--- src/rtl/xdn_pkg.sv ---
// Shared definitions for the XDN CPU program loader: the loader state
// encoding and the bit positions of the control strobes that the CPU
// top level ORs into its own MAR/RAM control lines.
package xdn_pkg;

  typedef enum logic [2:0] {
    LD_IDLE      = 3'd0,
    LD_HOLD      = 3'd1,
    LD_WAIT_BYTE = 3'd2,
    LD_ADDR      = 3'd3,
    LD_DATA      = 3'd4,
    LD_VERIFY    = 3'd5,
    LD_RELEASE   = 3'd6
  } loader_state_t;

  localparam int STROBE_MAR_IN  = 0;
  localparam int STROBE_RAM_IN  = 1;
  localparam int STROBE_RAM_OUT = 2;
  localparam int STROBE_COUNT   = 3;

endpackage

--- src/rtl/load_address_counter.sv ---
// Target address counter for the program loader. Clears to zero, steps
// by one on request and flags the last RAM word so the loader can stop
// without ever wrapping back to address zero.
module load_address_counter #(
  parameter int ADDRESS_WIDTH = 4,
  parameter int RAM_LENGTH    = 16
) (
  input  logic                     clk,
  input  logic                     rst_n,
  input  logic                     clear,
  input  logic                     incr,
  output logic [ADDRESS_WIDTH-1:0] count,
  output logic                     terminal
);

  localparam logic [ADDRESS_WIDTH-1:0] LAST_ADDR = ADDRESS_WIDTH'(RAM_LENGTH - 1);

  // Address register: clear wins over increment, and the terminal word holds.
  always_ff @(posedge clk or negedge rst_n) begin
    if (!rst_n) begin
      count <= '0;
    end else if (clear) begin
      count <= '0;
    end else if (incr && !terminal) begin
      count <= count + 1'b1;
    end
  end

  assign terminal = (count == LAST_ADDR);

endmodule

--- src/rtl/ram_loader.sv ---
// Program-load controller for the XDN 8-bit CPU. Holds the CPU halted,
// takes the bus, and writes bytes arriving over a valid/ready handshake
// into RAM (MAR strobe with the address, then RAM strobe with the byte).
// Optional build macro RAM_LOADER_VERIFY_EN adds a read-back VERIFY
// state with a sticky mismatch flag and the o_RAM_OUT / i_BUS ports.
module ram_loader #(
  parameter int DATA_WIDTH    = 8,
  parameter int ADDRESS_WIDTH = 4,
  parameter int RAM_LENGTH    = 16
) (
  input  logic                     i_CLOCK,
  input  logic                     i_CLEAR_n,
  input  logic                     i_LOAD_REQ,
  input  logic                     i_CPU_IDLE,
  input  logic                     i_WR_VALID,
  input  logic [DATA_WIDTH-1:0]    i_WR_DATA,
  input  logic                     i_WR_LAST,
`ifdef RAM_LOADER_VERIFY_EN
  input  logic [DATA_WIDTH-1:0]    i_BUS,
  output logic                     o_RAM_OUT,
  output logic                     o_VERIFY_ERR,
`endif
  output logic                     o_WR_READY,
  output logic                     o_CPU_HOLD,
  output logic                     o_BUS_DRIVE,
  output logic [DATA_WIDTH-1:0]    o_BUS_DATA,
  output logic                     o_MAR_IN,
  output logic                     o_RAM_IN,
  output logic [ADDRESS_WIDTH-1:0] o_ADDR,
  output logic                     o_BUSY,
  output logic                     o_DONE
);

  import xdn_pkg::*;

  loader_state_t             state, next_state;
  logic [STROBE_COUNT-1:0]   strobes;
  logic [DATA_WIDTH-1:0]     data_q;
  logic                      last_q;
  logic                      latch_en;
  logic                      addr_clear;
  logic                      addr_incr;
  logic                      terminal;
  logic                      load_start;

  load_address_counter #(
    .ADDRESS_WIDTH (ADDRESS_WIDTH),
    .RAM_LENGTH    (RAM_LENGTH)
  ) u_addr (
    .clk      (i_CLOCK),
    .rst_n    (i_CLEAR_n),
    .clear    (addr_clear),
    .incr     (addr_incr),
    .count    (o_ADDR),
    .terminal (terminal)
  );

  // State register; reset drops straight back to IDLE even mid-byte.
  always_ff @(posedge i_CLOCK or negedge i_CLEAR_n) begin
    if (!i_CLEAR_n) begin
      state <= LD_IDLE;
    end else begin
      state <= next_state;
    end
  end

  // Byte and last-flag latch, loaded on the valid/ready handshake.
  always_ff @(posedge i_CLOCK or negedge i_CLEAR_n) begin
    if (!i_CLEAR_n) begin
      data_q <= '0;
      last_q <= 1'b0;
    end else if (latch_en) begin
      data_q <= i_WR_DATA;
      last_q <= i_WR_LAST;
    end
  end

  // Next-state and output decode; every output is a function of state only.
  always_comb begin
    next_state  = state;
    strobes     = '0;
    o_WR_READY  = 1'b0;
    o_CPU_HOLD  = 1'b0;
    o_BUS_DRIVE = 1'b0;
    o_BUS_DATA  = '0;
    o_DONE      = 1'b0;
    addr_clear  = 1'b0;
    addr_incr   = 1'b0;
    latch_en    = 1'b0;
    load_start  = 1'b0;
    case (state)
      LD_IDLE: begin
        addr_clear = 1'b1;
        if (i_LOAD_REQ) begin
          load_start = 1'b1;
          next_state = LD_HOLD;
        end
      end
      LD_HOLD: begin
        o_CPU_HOLD = 1'b1;
        if (i_CPU_IDLE) next_state = LD_WAIT_BYTE;
      end
      LD_WAIT_BYTE: begin
        o_CPU_HOLD = 1'b1;
        o_WR_READY = 1'b1;
        if (i_WR_VALID) begin
          latch_en   = 1'b1;
          next_state = LD_ADDR;
        end
      end
      LD_ADDR: begin
        o_CPU_HOLD             = 1'b1;
        o_BUS_DRIVE            = 1'b1;
        o_BUS_DATA             = DATA_WIDTH'(o_ADDR);
        strobes[STROBE_MAR_IN] = 1'b1;
        next_state             = LD_DATA;
      end
      LD_DATA: begin
        o_CPU_HOLD             = 1'b1;
        o_BUS_DRIVE            = 1'b1;
        o_BUS_DATA             = data_q;
        strobes[STROBE_RAM_IN] = 1'b1;
`ifdef RAM_LOADER_VERIFY_EN
        next_state = LD_VERIFY;
`else
        if (last_q || terminal) begin
          next_state = LD_RELEASE;
        end else begin
          addr_incr  = 1'b1;
          next_state = LD_WAIT_BYTE;
        end
`endif
      end
`ifdef RAM_LOADER_VERIFY_EN
      LD_VERIFY: begin
        o_CPU_HOLD              = 1'b1;
        strobes[STROBE_RAM_OUT] = 1'b1;
        if (last_q || terminal) begin
          next_state = LD_RELEASE;
        end else begin
          addr_incr  = 1'b1;
          next_state = LD_WAIT_BYTE;
        end
      end
`endif
      LD_RELEASE: begin
        o_DONE     = 1'b1;
        addr_clear = 1'b1;
        next_state = LD_IDLE;
      end
      default: begin
        next_state = LD_IDLE;
      end
    endcase
  end

  assign o_MAR_IN = strobes[STROBE_MAR_IN];
  assign o_RAM_IN = strobes[STROBE_RAM_IN];
  assign o_BUSY   = (state != LD_IDLE);

`ifdef RAM_LOADER_VERIFY_EN
  logic verify_err_q;

  // Sticky read-back mismatch flag, cleared when a new load starts.
  always_ff @(posedge i_CLOCK or negedge i_CLEAR_n) begin
    if (!i_CLEAR_n) begin
      verify_err_q <= 1'b0;
    end else if (load_start) begin
      verify_err_q <= 1'b0;
    end else if (state == LD_VERIFY && i_BUS != data_q) begin
      verify_err_q <= 1'b1;
    end
  end

  assign o_RAM_OUT    = strobes[STROBE_RAM_OUT];
  assign o_VERIFY_ERR = verify_err_q;
`else
  logic unused_ram_out;
  logic unused_load_start;
  assign unused_ram_out    = strobes[STROBE_RAM_OUT];
  assign unused_load_start = load_start;
`endif

endmodule
--- config.mk ---
export PLATFORM = asap7
export DESIGN_NAME = ram_loader
export DESIGN_NICKNAME = d
export VERILOG_FILES = /design/src/rtl/xdn_pkg.sv /design/src/rtl/load_address_counter.sv /design/src/rtl/ram_loader.sv
export SDC_FILE = /design/constraint.sdc
export NUM_CORES = 1
export LEC_CHECK = 0
export ABC_AREA = 1
export BUFFER_PORTS_ARGS = -buffer_cell BUFx4_ASAP7_75t_R
export CAP_MARGIN = 20
export CORE_UTILIZATION = 30
export CORNER = TC
export CTS_BUF_LIST = BUFx16f_ASAP7_75t_R
export DETAILED_ROUTE_END_ITERATION = 6
export GPL_ROUTABILITY_DRIVEN = 0
export HOLD_SLACK_MARGIN = 12.0
export PLACE_DENSITY_LB_ADDON = 0.3
export SLEW_MARGIN = 5
export SYNTH_ARGS = -nofsm -noshare
export SYNTH_HDL_FRONTEND = slang
export SYNTH_SLANG_ARGS = --single-unit
--- constraint.sdc ---
# times in ps, capacitances in fF
create_clock -name i_CLOCK -period 690 [get_ports i_CLOCK]
set_input_delay 34.5 -clock i_CLOCK [delete_from_list [all_inputs] [get_ports i_CLOCK]]
set_output_delay 34.5 -clock i_CLOCK [all_outputs]
set_load 5 [all_outputs]
# == After elaboration in Yosys (flattened, before gate mapping) ==
# Cells that the tools add are included.
# totals
regBits,16
out_inout_bits,19
# op_classes
add_sub_neg,1
eq_ne,9
n_mux,19
n_reduce_logical,10
# op_table
operator,count
8-bit one-hot mux with 2 select lines,1
3-bit one-hot mux with 5 select lines,1
3-bit two-way mux,4
1-bit two-way mux,11
4-bit two-way mux,2
"3-bit by 2-bit == test with 1-bit output, second input constant",2
"3-bit == test, second input constant",2
"2-bit inequality test, second input constant",3
"4-bit by 1-bit adder with 4-bit output, second input constant",1
"4-bit == test, second input constant",1
2-bit OR reduction,2
4-bit OR reduction,1
"3-bit by 1-bit == test with 1-bit output, second input constant",1
3-bit zero test,1
3-bit AND reduction,1
3-bit nonzero test,1
2-bit nonzero test,1
1-bit logical AND,1
1-bit zero test,1
1-bit logical OR,1

# == Logic depth before layout (Yosys ltp) ==
# Gate-level depths: netlist of run 1.
# logic_depth
word_depth,7
ltp_mapped,7
ltp_nobuf,6

# == By module ==
# Synthesis of run 1 repeated with hierarchy kept, for this count alone.
# unflattened
hier_cells,108
area_unflattened_um2,14.915
# by_module_without_submodules
mod,n_inst,cells_per_inst,area_per_inst_um2,seq_area_each_um2
ram_loader,1,81,11.066,4.549
load_address_counter,1,27,3.849,1.516

# == Worst setup path before layout of run 1 ==
# Ideal clock, no wire load.
# synth_path
path_kind,register -> output
startpoint,register state[0]
endpoint,output o_CPU_HOLD
arrival_ps,233.4
slack_ps,422.1
stages_incl_launch_ff,5
path_cell_list,DFFASRHQNx1 > INVx2 > AND3x1 > INVx2 > NAND2x1
# synth_via
elab_chain_cells,3
elab_cells_between_ends,6
# synth_rtl
element,line,source
from (decl),ram_loader.sv:36,"loader_state_t state, next_state;"
from (signal assigned),ram_loader.sv:63,state <= next_state;
"3-bit == test, or another cell as far along",ram_loader.sv:91,case (state)
4-bit OR reduction (no source line) *,n/a,
1-bit two-way mux *,ram_loader.sv:91,
to (decl),ram_loader.sv:24,"output logic o_CPU_HOLD,"
# Mark *: on every way between the ends. The rest lies on a longest branch, timed or not.

# == Worst setup path in the final report of run 1 ==
# layout_path
startpoint,register state[0]
endpoint,output o_BUS_DATA[1]
# layout_via
elab_chain_cells,2
elab_cells_between_ends,3
# layout_rtl
element,line,source
3-bit == test or 3-bit by 2-bit == test with 1-bit output (tied branches),ram_loader.sv:91,
8-bit one-hot mux with 2 select lines *,ram_loader.sv:91,
to (decl),ram_loader.sv:26,"output logic [DATA_WIDTH-1:0] o_BUS_DATA,"
# Marks and branches as above.

==> reports/metrics.cfg, run 1 <==
[status]
outcome = finished, final reports clean

[clock_network]
clock_path_buffers = 2
clock-root-buffer = BUFx16f
cts_buffers = 3
postCtsSetupBuffers = 0
htree_levels = 1
cts.sinks = 16
path_clk_slew_ps = 9
tritoncts = done
clock_latency_ps = 35

[synth]
syn_avg_cell_area_um2 = 0.1474
synth_top_cell_area_share_pct = 39.96
synth_area_um2 = 15.18
synth_area_leaders = DFFASRHQNx1 (40%), NAND2x1 (7.5%), NOR2x1 (6.3%), OA21x2 (5.4%), OAI21x1 (4.6%)
synth_xor_area_share_pct = 2.113
yosys.area_share.simple_pct = 28.43
synth_cell_types = 25
yosysWarnings = 1
syn-instance-count = 103
yosys.area.top_type = DFFASRHQNx1
synth_fa_ha_area_share_pct = 0
synth_compound_area_share_pct = 21.81
ys_ff_latch = 16
ys_seq_area_share_pct = 39.96
synth_comb_area_leader = simple AND/OR/NAND/NOR gates

[power_and_ir_drop]
p_per_area_mw_per_mm2 = 11450
leakagePower_nw = 16.03
irDropWorstVdd_uv = 1771

[setup_path]
crit_family = buffers and inverters
crit_path_cell_trace = INVx2 -> NOR3x2 -> INVx2 -> OAI22x1 -> BUFx4
crit_required_ps = 656
path_max_fanout = 10
worst_path_max_delay_cell = DFFASRHQNx1
worst-path-buf-inv = 3
r2r-start = state[2]
r2r_setup_slack_ps = 427
crit_type = reg2out
reg2reg_to = u_addr.count[2]
cp_common_cell = INVx2
crit_path_start_kind = flip-flop
end_kind = output port
cp.arrival_ps = 291
cp_slowest_stage_delay_ps = 85
reg2regPathDepth = 6

[timing]
finalHoldViolations = 0
tns_ps = 0
timing.final.crit_share_pct = 47.10
skew_ps = 1.099
tightestPinTransition_ps = 85.79
grt_setup_unrepaired = no
relSlewSlack_pct = 73.19
maxSlewViolCount = 0
fmax_mhz = 3077
setup_ws_ps = 365.0
setup_viol = 0
fin_crit_ps = 325.0

[die]
core_um2 = 49.66
start_util_pct = 30.56
die_y_um = 9.112
num_rows = 26
io_pins = 33
die_area_um2 = 83.03
fp.dieW_um = 9.112

[drt]
viasPerCell = 5.246
wl_um = 297
antenna_left = 0
drc = 0
first_iter_violations = 10
via_count = 1065
first_pass_iters = 3
routedWlPerCell_um = 1.463

[cells_and_area]
multi_input_area_um2 = 7.946
fillers = 277
nNetsFinal = 167
area_growth_syn_to_layout_pct = 39.38
fin_util_pct = 42.60
drive_gt1_share_pct = 38.41
area.sequential_um2 = 6.065
antenna-diode-count = 0

[grt]
grt_max_degree = 18
grt_pass1_wl_um = 481
grt.overflow.total = 0
grtUsageTotal_pct = 4.845
grt_pass1_vias = 1035

[run]
maxCapViolations = 0

[place]
port_buffers = 32
place_ws_ps = 403.5
place_hpwl_um = 234.1

[min_path]
min_path_type = in2async

-- layout make-up --
cell class	instances	area share [%]
multi-input cells	70	37.56
flip-flops and latches	16	28.67
repair buffers	33	15.78
well taps	52	7.167
clock buffers	3	4.549
tie cells	16	3.308
inverters	13	2.963
-- logic make-up (layout without fill, tap and decap cells) --
kind of cell | Yosys count | in the layout
flops | 16 | 16
other cells | 1 | 16
xor+xnor | 2 | 2
simple gates | 41 | 41
compound gates | 27 | 27
buf+inv | 16 | 49
-- power by group --
part,switching [mW],total (mW),leakage [nW],internal [mW]
clock,0.0112,0.0412,1.53,0.0301
sequential,0.0180,0.0646,2.86,0.0466
combinational,0.0807,0.136,11.6,0.0556
total,0.110,0.242,16.0,0.132
-- state kept, by name, indices dropped and copies added, names as in the netlist --
| name | flops |
|---|---|
| data_q | 8 |
| u_addr.count | 4 |
| state | 3 |
| last_q | 1 |
-- what timing repair did --
| item | in CTS | in global routing |
|---|---|---|
| gates resized for setup | 0 | 0 |
| endpoints found under the setup margin | 0 | 0 |
| endpoints found under the hold margin | 16 | 0 |
| hold buffers | 1 | 0 |
-- metrics by stage --
step           hold slack [ps]  total power, mW  cells  area (um^2)
2_1_floorplan            13.34           0.1732    118        15.83
3_3_place_gp             42.95           0.2011    199        20.12
3_5_place_dp             43.02           0.2020    199        20.12
4_1_cts                  20.63           0.2437    203        21.16
5_1_grt                  21.83           0.2506    203        21.16
6_report                 20.98           0.2422    203        21.16
-- layout by cell type (no fill, tap or decap), drive strengths merged --
cell type / netlist / layout
XOR2: 2 / 2
AND3: 4 / 4
AO21: 1 / 1
AND2: 1 / 1
NAND3: 2 / 2
OAI22: 4 / 4
TIEHI: 1 / 16
NOR3: 2 / 2
BUF: 3 / 36
NAND2: 17 / 17
OAI21: 6 / 6
AOI21: 5 / 5
AOI211: 3 / 3
OA21: 8 / 8
NOR2: 12 / 12
INV: 13 / 13
OR4: 1 / 1
DFFASRHQN: 16 / 16
OR3: 2 / 2
-- worst max path at each step --
| stage | depth (start not counted) | end | startpoint |
|---|---|---|---|
| 2_1_floorplan | 4 | o_CPU_HOLD | state[0] |
| 3_3_place_gp | 5 | o_BUS_DATA[1] | state[0] |
| 3_5_place_dp | 5 | o_BUS_DATA[1] | state[0] |
| 4_1_cts | 5 | o_BUS_DATA[1] | state[0] |
| 5_1_grt | 5 | o_BUS_DATA[3] | state[0] |
| 6_report | 5 | o_BUS_DATA[1] | state[0] |
-- metal layers --
layer	global-route usage (%)	wire length, um
M6	0	0
M5	2.202	15
M4	2.518	24
M7	0	0
M3	8.492	131
M2	10.69	125
-- synthesized netlist by cell type --
master,number
NOR3x2,1
AOI211x1,3
BUFx3,1
INVx1,9
AO21x2,1
NOR3x1,1
OAI22x1,4
NOR2x2,1
DFFASRHQNx1,16
NOR2x1,11
NAND2x1,13
OR4x1,1
OR3x1,2
TIEHIx1,1
OAI21x1,6
AND2x2,1
OA21x2,8
NAND2x2,4
BUFx12f,1
AND3x1,4
AOI21x1,5
XOR2x2,2
INVx2,4
BUFx6f,1
NAND3x1,2
Power figures use the tool's default switching activity.
==> run 2: changes to the inputs <==
==> constraint.sdc (replaced) <==
# times in ps, capacitances in fF
create_clock -name i_CLOCK -period 270 [get_ports i_CLOCK]
set_input_delay 13.5 -clock i_CLOCK [delete_from_list [all_inputs] [get_ports i_CLOCK]]
set_output_delay 13.5 -clock i_CLOCK [all_outputs]
set_load 5 [all_outputs]
==> run 2 against run 1 <==
Sequential power is 130% higher. Clock power rose to 2.6 times the previous value. Clock skew is 0.20 ps higher. Register-to-register slack worse by 390 ps.
==> reports/metrics.cfg, run 2 (same netlist as run 1, synthesis figures left out) <==
[status]
outcome = finished, final reports clean  ; unchanged

[clock_network]
tritoncts = done  ; unchanged
path_clk_slew_ps = 9  ; about the same
clock_path_buffers = 2  ; unchanged
htree_levels = 1  ; unchanged
clock-root-buffer = BUFx16f  ; unchanged
cts_buffers = 3  ; unchanged
clock_latency_ps = 36  ; was 35 ps
ctsResizeCount = 0  ; unchanged
cts.sinks = 16  ; unchanged

[timing]
timing.final.crit_share_pct = 94.33
skew_ps = 1.300  ; was 1.099 ps
relSlewSlack_pct = 73.66  ; was 73.19%
setup_viol = 0  ; unchanged
maxSlewViolCount = 0  ; unchanged
tightestPinTransition_ps = 84.30  ; was 85.79 ps
fin_crit_ps = 254.7
fmax_mhz = 3926
grt_setup_unrepaired = no  ; unchanged
tns_ps = 0  ; unchanged
finalHoldViolations = 0  ; unchanged

[drt]
first_pass_iters = 2  ; was 3
viasPerCell = 5.136  ; was 5.246
via_count = 1135  ; was 1,065
routedWlPerCell_um = 1.380  ; was 1.463 um
wl_um = 305  ; was 297 um
first_iter_violations = 30  ; was 10
drc = 0  ; unchanged
antenna_left = 0  ; unchanged

[setup_path]
cp.arrival_ps = 241  ; was 291 ps
path_max_fanout = 7  ; was 10
crit_path_start_kind = flip-flop  ; unchanged
r2r-start = state[0]  ; was state[2]
crit_required_ps = 257  ; was 656 ps
reg2reg_to = data_q[3]  ; was u_addr.count[2]
r2r_setup_slack_ps = 38  ; was 427 ps
crit_path_cell_trace = INVx2 -> AND3x1 -> INVx2 -> OAI22x1 -> BUFx4  ; was INVx2 -> NOR3x2 -> INVx2 -> OAI22x1 -> BUFx4
cp_common_cell = INVx2  ; unchanged
reg2regPathDepth = 5  ; was 6
crit_type = reg2out  ; unchanged
cp_slowest_stage_delay_ps = 64  ; was 85 ps
end_kind = output port  ; unchanged
worst_path_max_delay_cell = DFFASRHQNx1  ; unchanged

[die]
io_pins = 33  ; unchanged
die_area_um2 = 83.03  ; unchanged
start_util_pct = 30.56  ; unchanged
num_rows = 26  ; unchanged
die_y_um = 9.112  ; unchanged
core_um2 = 49.66  ; unchanged
fp.dieW_um = 9.112  ; unchanged

[cells_and_area]
reg_top3 = data_q: 8 flops, u_addr.count: 4 flops, state: 3 flops  ; unchanged
area_growth_syn_to_layout_pct = 49.09  ; was 39.38%
mostFrequentLayoutCells = BUFx4 (32), DFFASRHQNx1 (16), TIEHIx1 (16)  ; unchanged
nNetsFinal = 184  ; was 167
mostFrequentLayoutCell = BUFx4  ; unchanged
top_register = data_q  ; unchanged
drive_gt1_share_pct = 44.97  ; was 38.41%
fillers = 259  ; was 277
antenna-diode-count = 0  ; unchanged
final_cells = 221  ; was 203
largest_reg_flops = 8  ; unchanged

[power_and_ir_drop]
p_int_uw = 363.2  ; was 132.3 uW
pwr-share-seq_pct = 23.2  ; was 26.7%
pwr-share-comb_pct = 60.3  ; was 56.3%
clockPowerShare_pct = 16.6  ; was 17.0%
irDropWorstVdd_uv = 5229  ; was 1771 uV
leakagePower_nw = 17.98  ; was 16.03 nW
switching_power_uw = 289.1  ; was 109.9 uW
switching_share_pct = 44.32  ; was 45.39%
p_per_area_mw_per_mm2 = 28830  ; was 11,450 mW/mm^2

[grt]
grt_max_degree = 18  ; unchanged
grt_pass1_vias = 1110  ; was 1,035
grt_pass1_wl_um = 493  ; was 481 um
grtUsageTotal_pct = 4.876  ; was 4.845%
grt.overflow.total = 0  ; unchanged

[min_path]
min_path_type = in2reg  ; was in2async
whs_endpoint = state[0]
min_from = i_CPU_IDLE
worstHoldPathCells = 3

[run]
maxCapViolations = 0  ; unchanged

[place]
port_buffers = 32  ; unchanged
placed_cells = 203  ; was 199
place_hpwl_um = 240.8  ; was 234.1 um

[run 2: changes by cell type in the layout (fill, tap and decap cells not counted), sizes merged]
cell | before | now
INV | 13 | 14
BUF | 36 | 53
[run 2: power groups by stage]
stage / combinational (mW) / clock, mW / sequential [mW]
after floorplan: 0.288 / 0 / 0.154
after global routing: 0.411 / 0.111 / 0.153
final: 0.393 / 0.108 / 0.151
after CTS: 0.383 / 0.109 / 0.156
after global placement: 0.367 / 0 / 0.160
after detailed placement: 0.368 / 0 / 0.162
[run 2: metrics by stage]
stage / hold slack [ps] / util, % / instance area, um^2 / power, mW / worst slack, ps
2_1_floorplan: -7.663 / - / 15.83 / 0.4426 / 23.10
3_3_place_gp: 21.98 / 41.22 / 20.47 / 0.5273 / 19.19
3_5_place_dp: 21.50 / 41.22 / 20.47 / 0.5297 / 15.72
4_1_cts: 15.20 / 45.10 / 22.39 / 0.6482 / 1.223
5_1_grt: 16.14 / 45.57 / 22.63 / 0.6752 / 5.338
6_report: 15.91 / 45.57 / 22.63 / 0.6523 / 15.31
[run 2: how the worst max path moves through the flow]
stage | endpoint | slack, ps | startpoint | cells after the start
2_1_floorplan | o_CPU_HOLD | 23 | state[0] | 4
3_3_place_gp | data_q[2] | 19 | state[2] | 4
3_5_place_dp | data_q[3] | 16 | state[2] | 4
4_1_cts | o_CPU_HOLD | 1 | state[2] | 5
5_1_grt | o_BUS_DATA[1] | 5 | state[1] | 5
6_report | o_BUS_DATA[0] | 15 | state[1] | 5
[run 2: layer usage]
metal | wire length [um] | global-route usage, % | vias up | part of all wire (%)
M1 | - | - | 452 | -
M2 | 118 | 10.88 | 603 | 39
M3 | 141 | 8.810 | 64 | 46
M4 | 32 | 2.415 | 16 | 10
M5 | 12 | 1.880 | 0 | 3.9
M6 | 0 | 0 | 0 | 0
M7 | 0 | 0 | - | 0
[run 2: what timing repair did]
action / in CTS / in global routing
setup buffers: 2 / 2
setup endpoints to repair: 10 / 9
hold buffers: 10 / 0
endpoints found under the hold margin: 24 / 0
[run 2: layout make-up]
class | count | area [um^2] | share of cell area (%)
inverter | 13 | 0.6269 | 2.771
multi-input combinational | 70 | 7.946 | 35.12
tie | 16 | 0.6998 | 3.093
clock buffer | 3 | 0.9623 | 4.253
sequential | 16 | 6.065 | 26.80
timing repair buffer | 50 | 4.753 | 21.01
clock inverter | 1 | 0.05832 | 0.2577
tap | 52 | 1.516 | 6.701
[run 2: worst max-delay path: cells and delay by family, from the launching register on]
kind	cells	cell delay (ps)
buffers and inverters	3	86
flip-flops	1	64
AND/OR/NAND/NOR	1	36
AO/OA/AOI/OAI	1	17
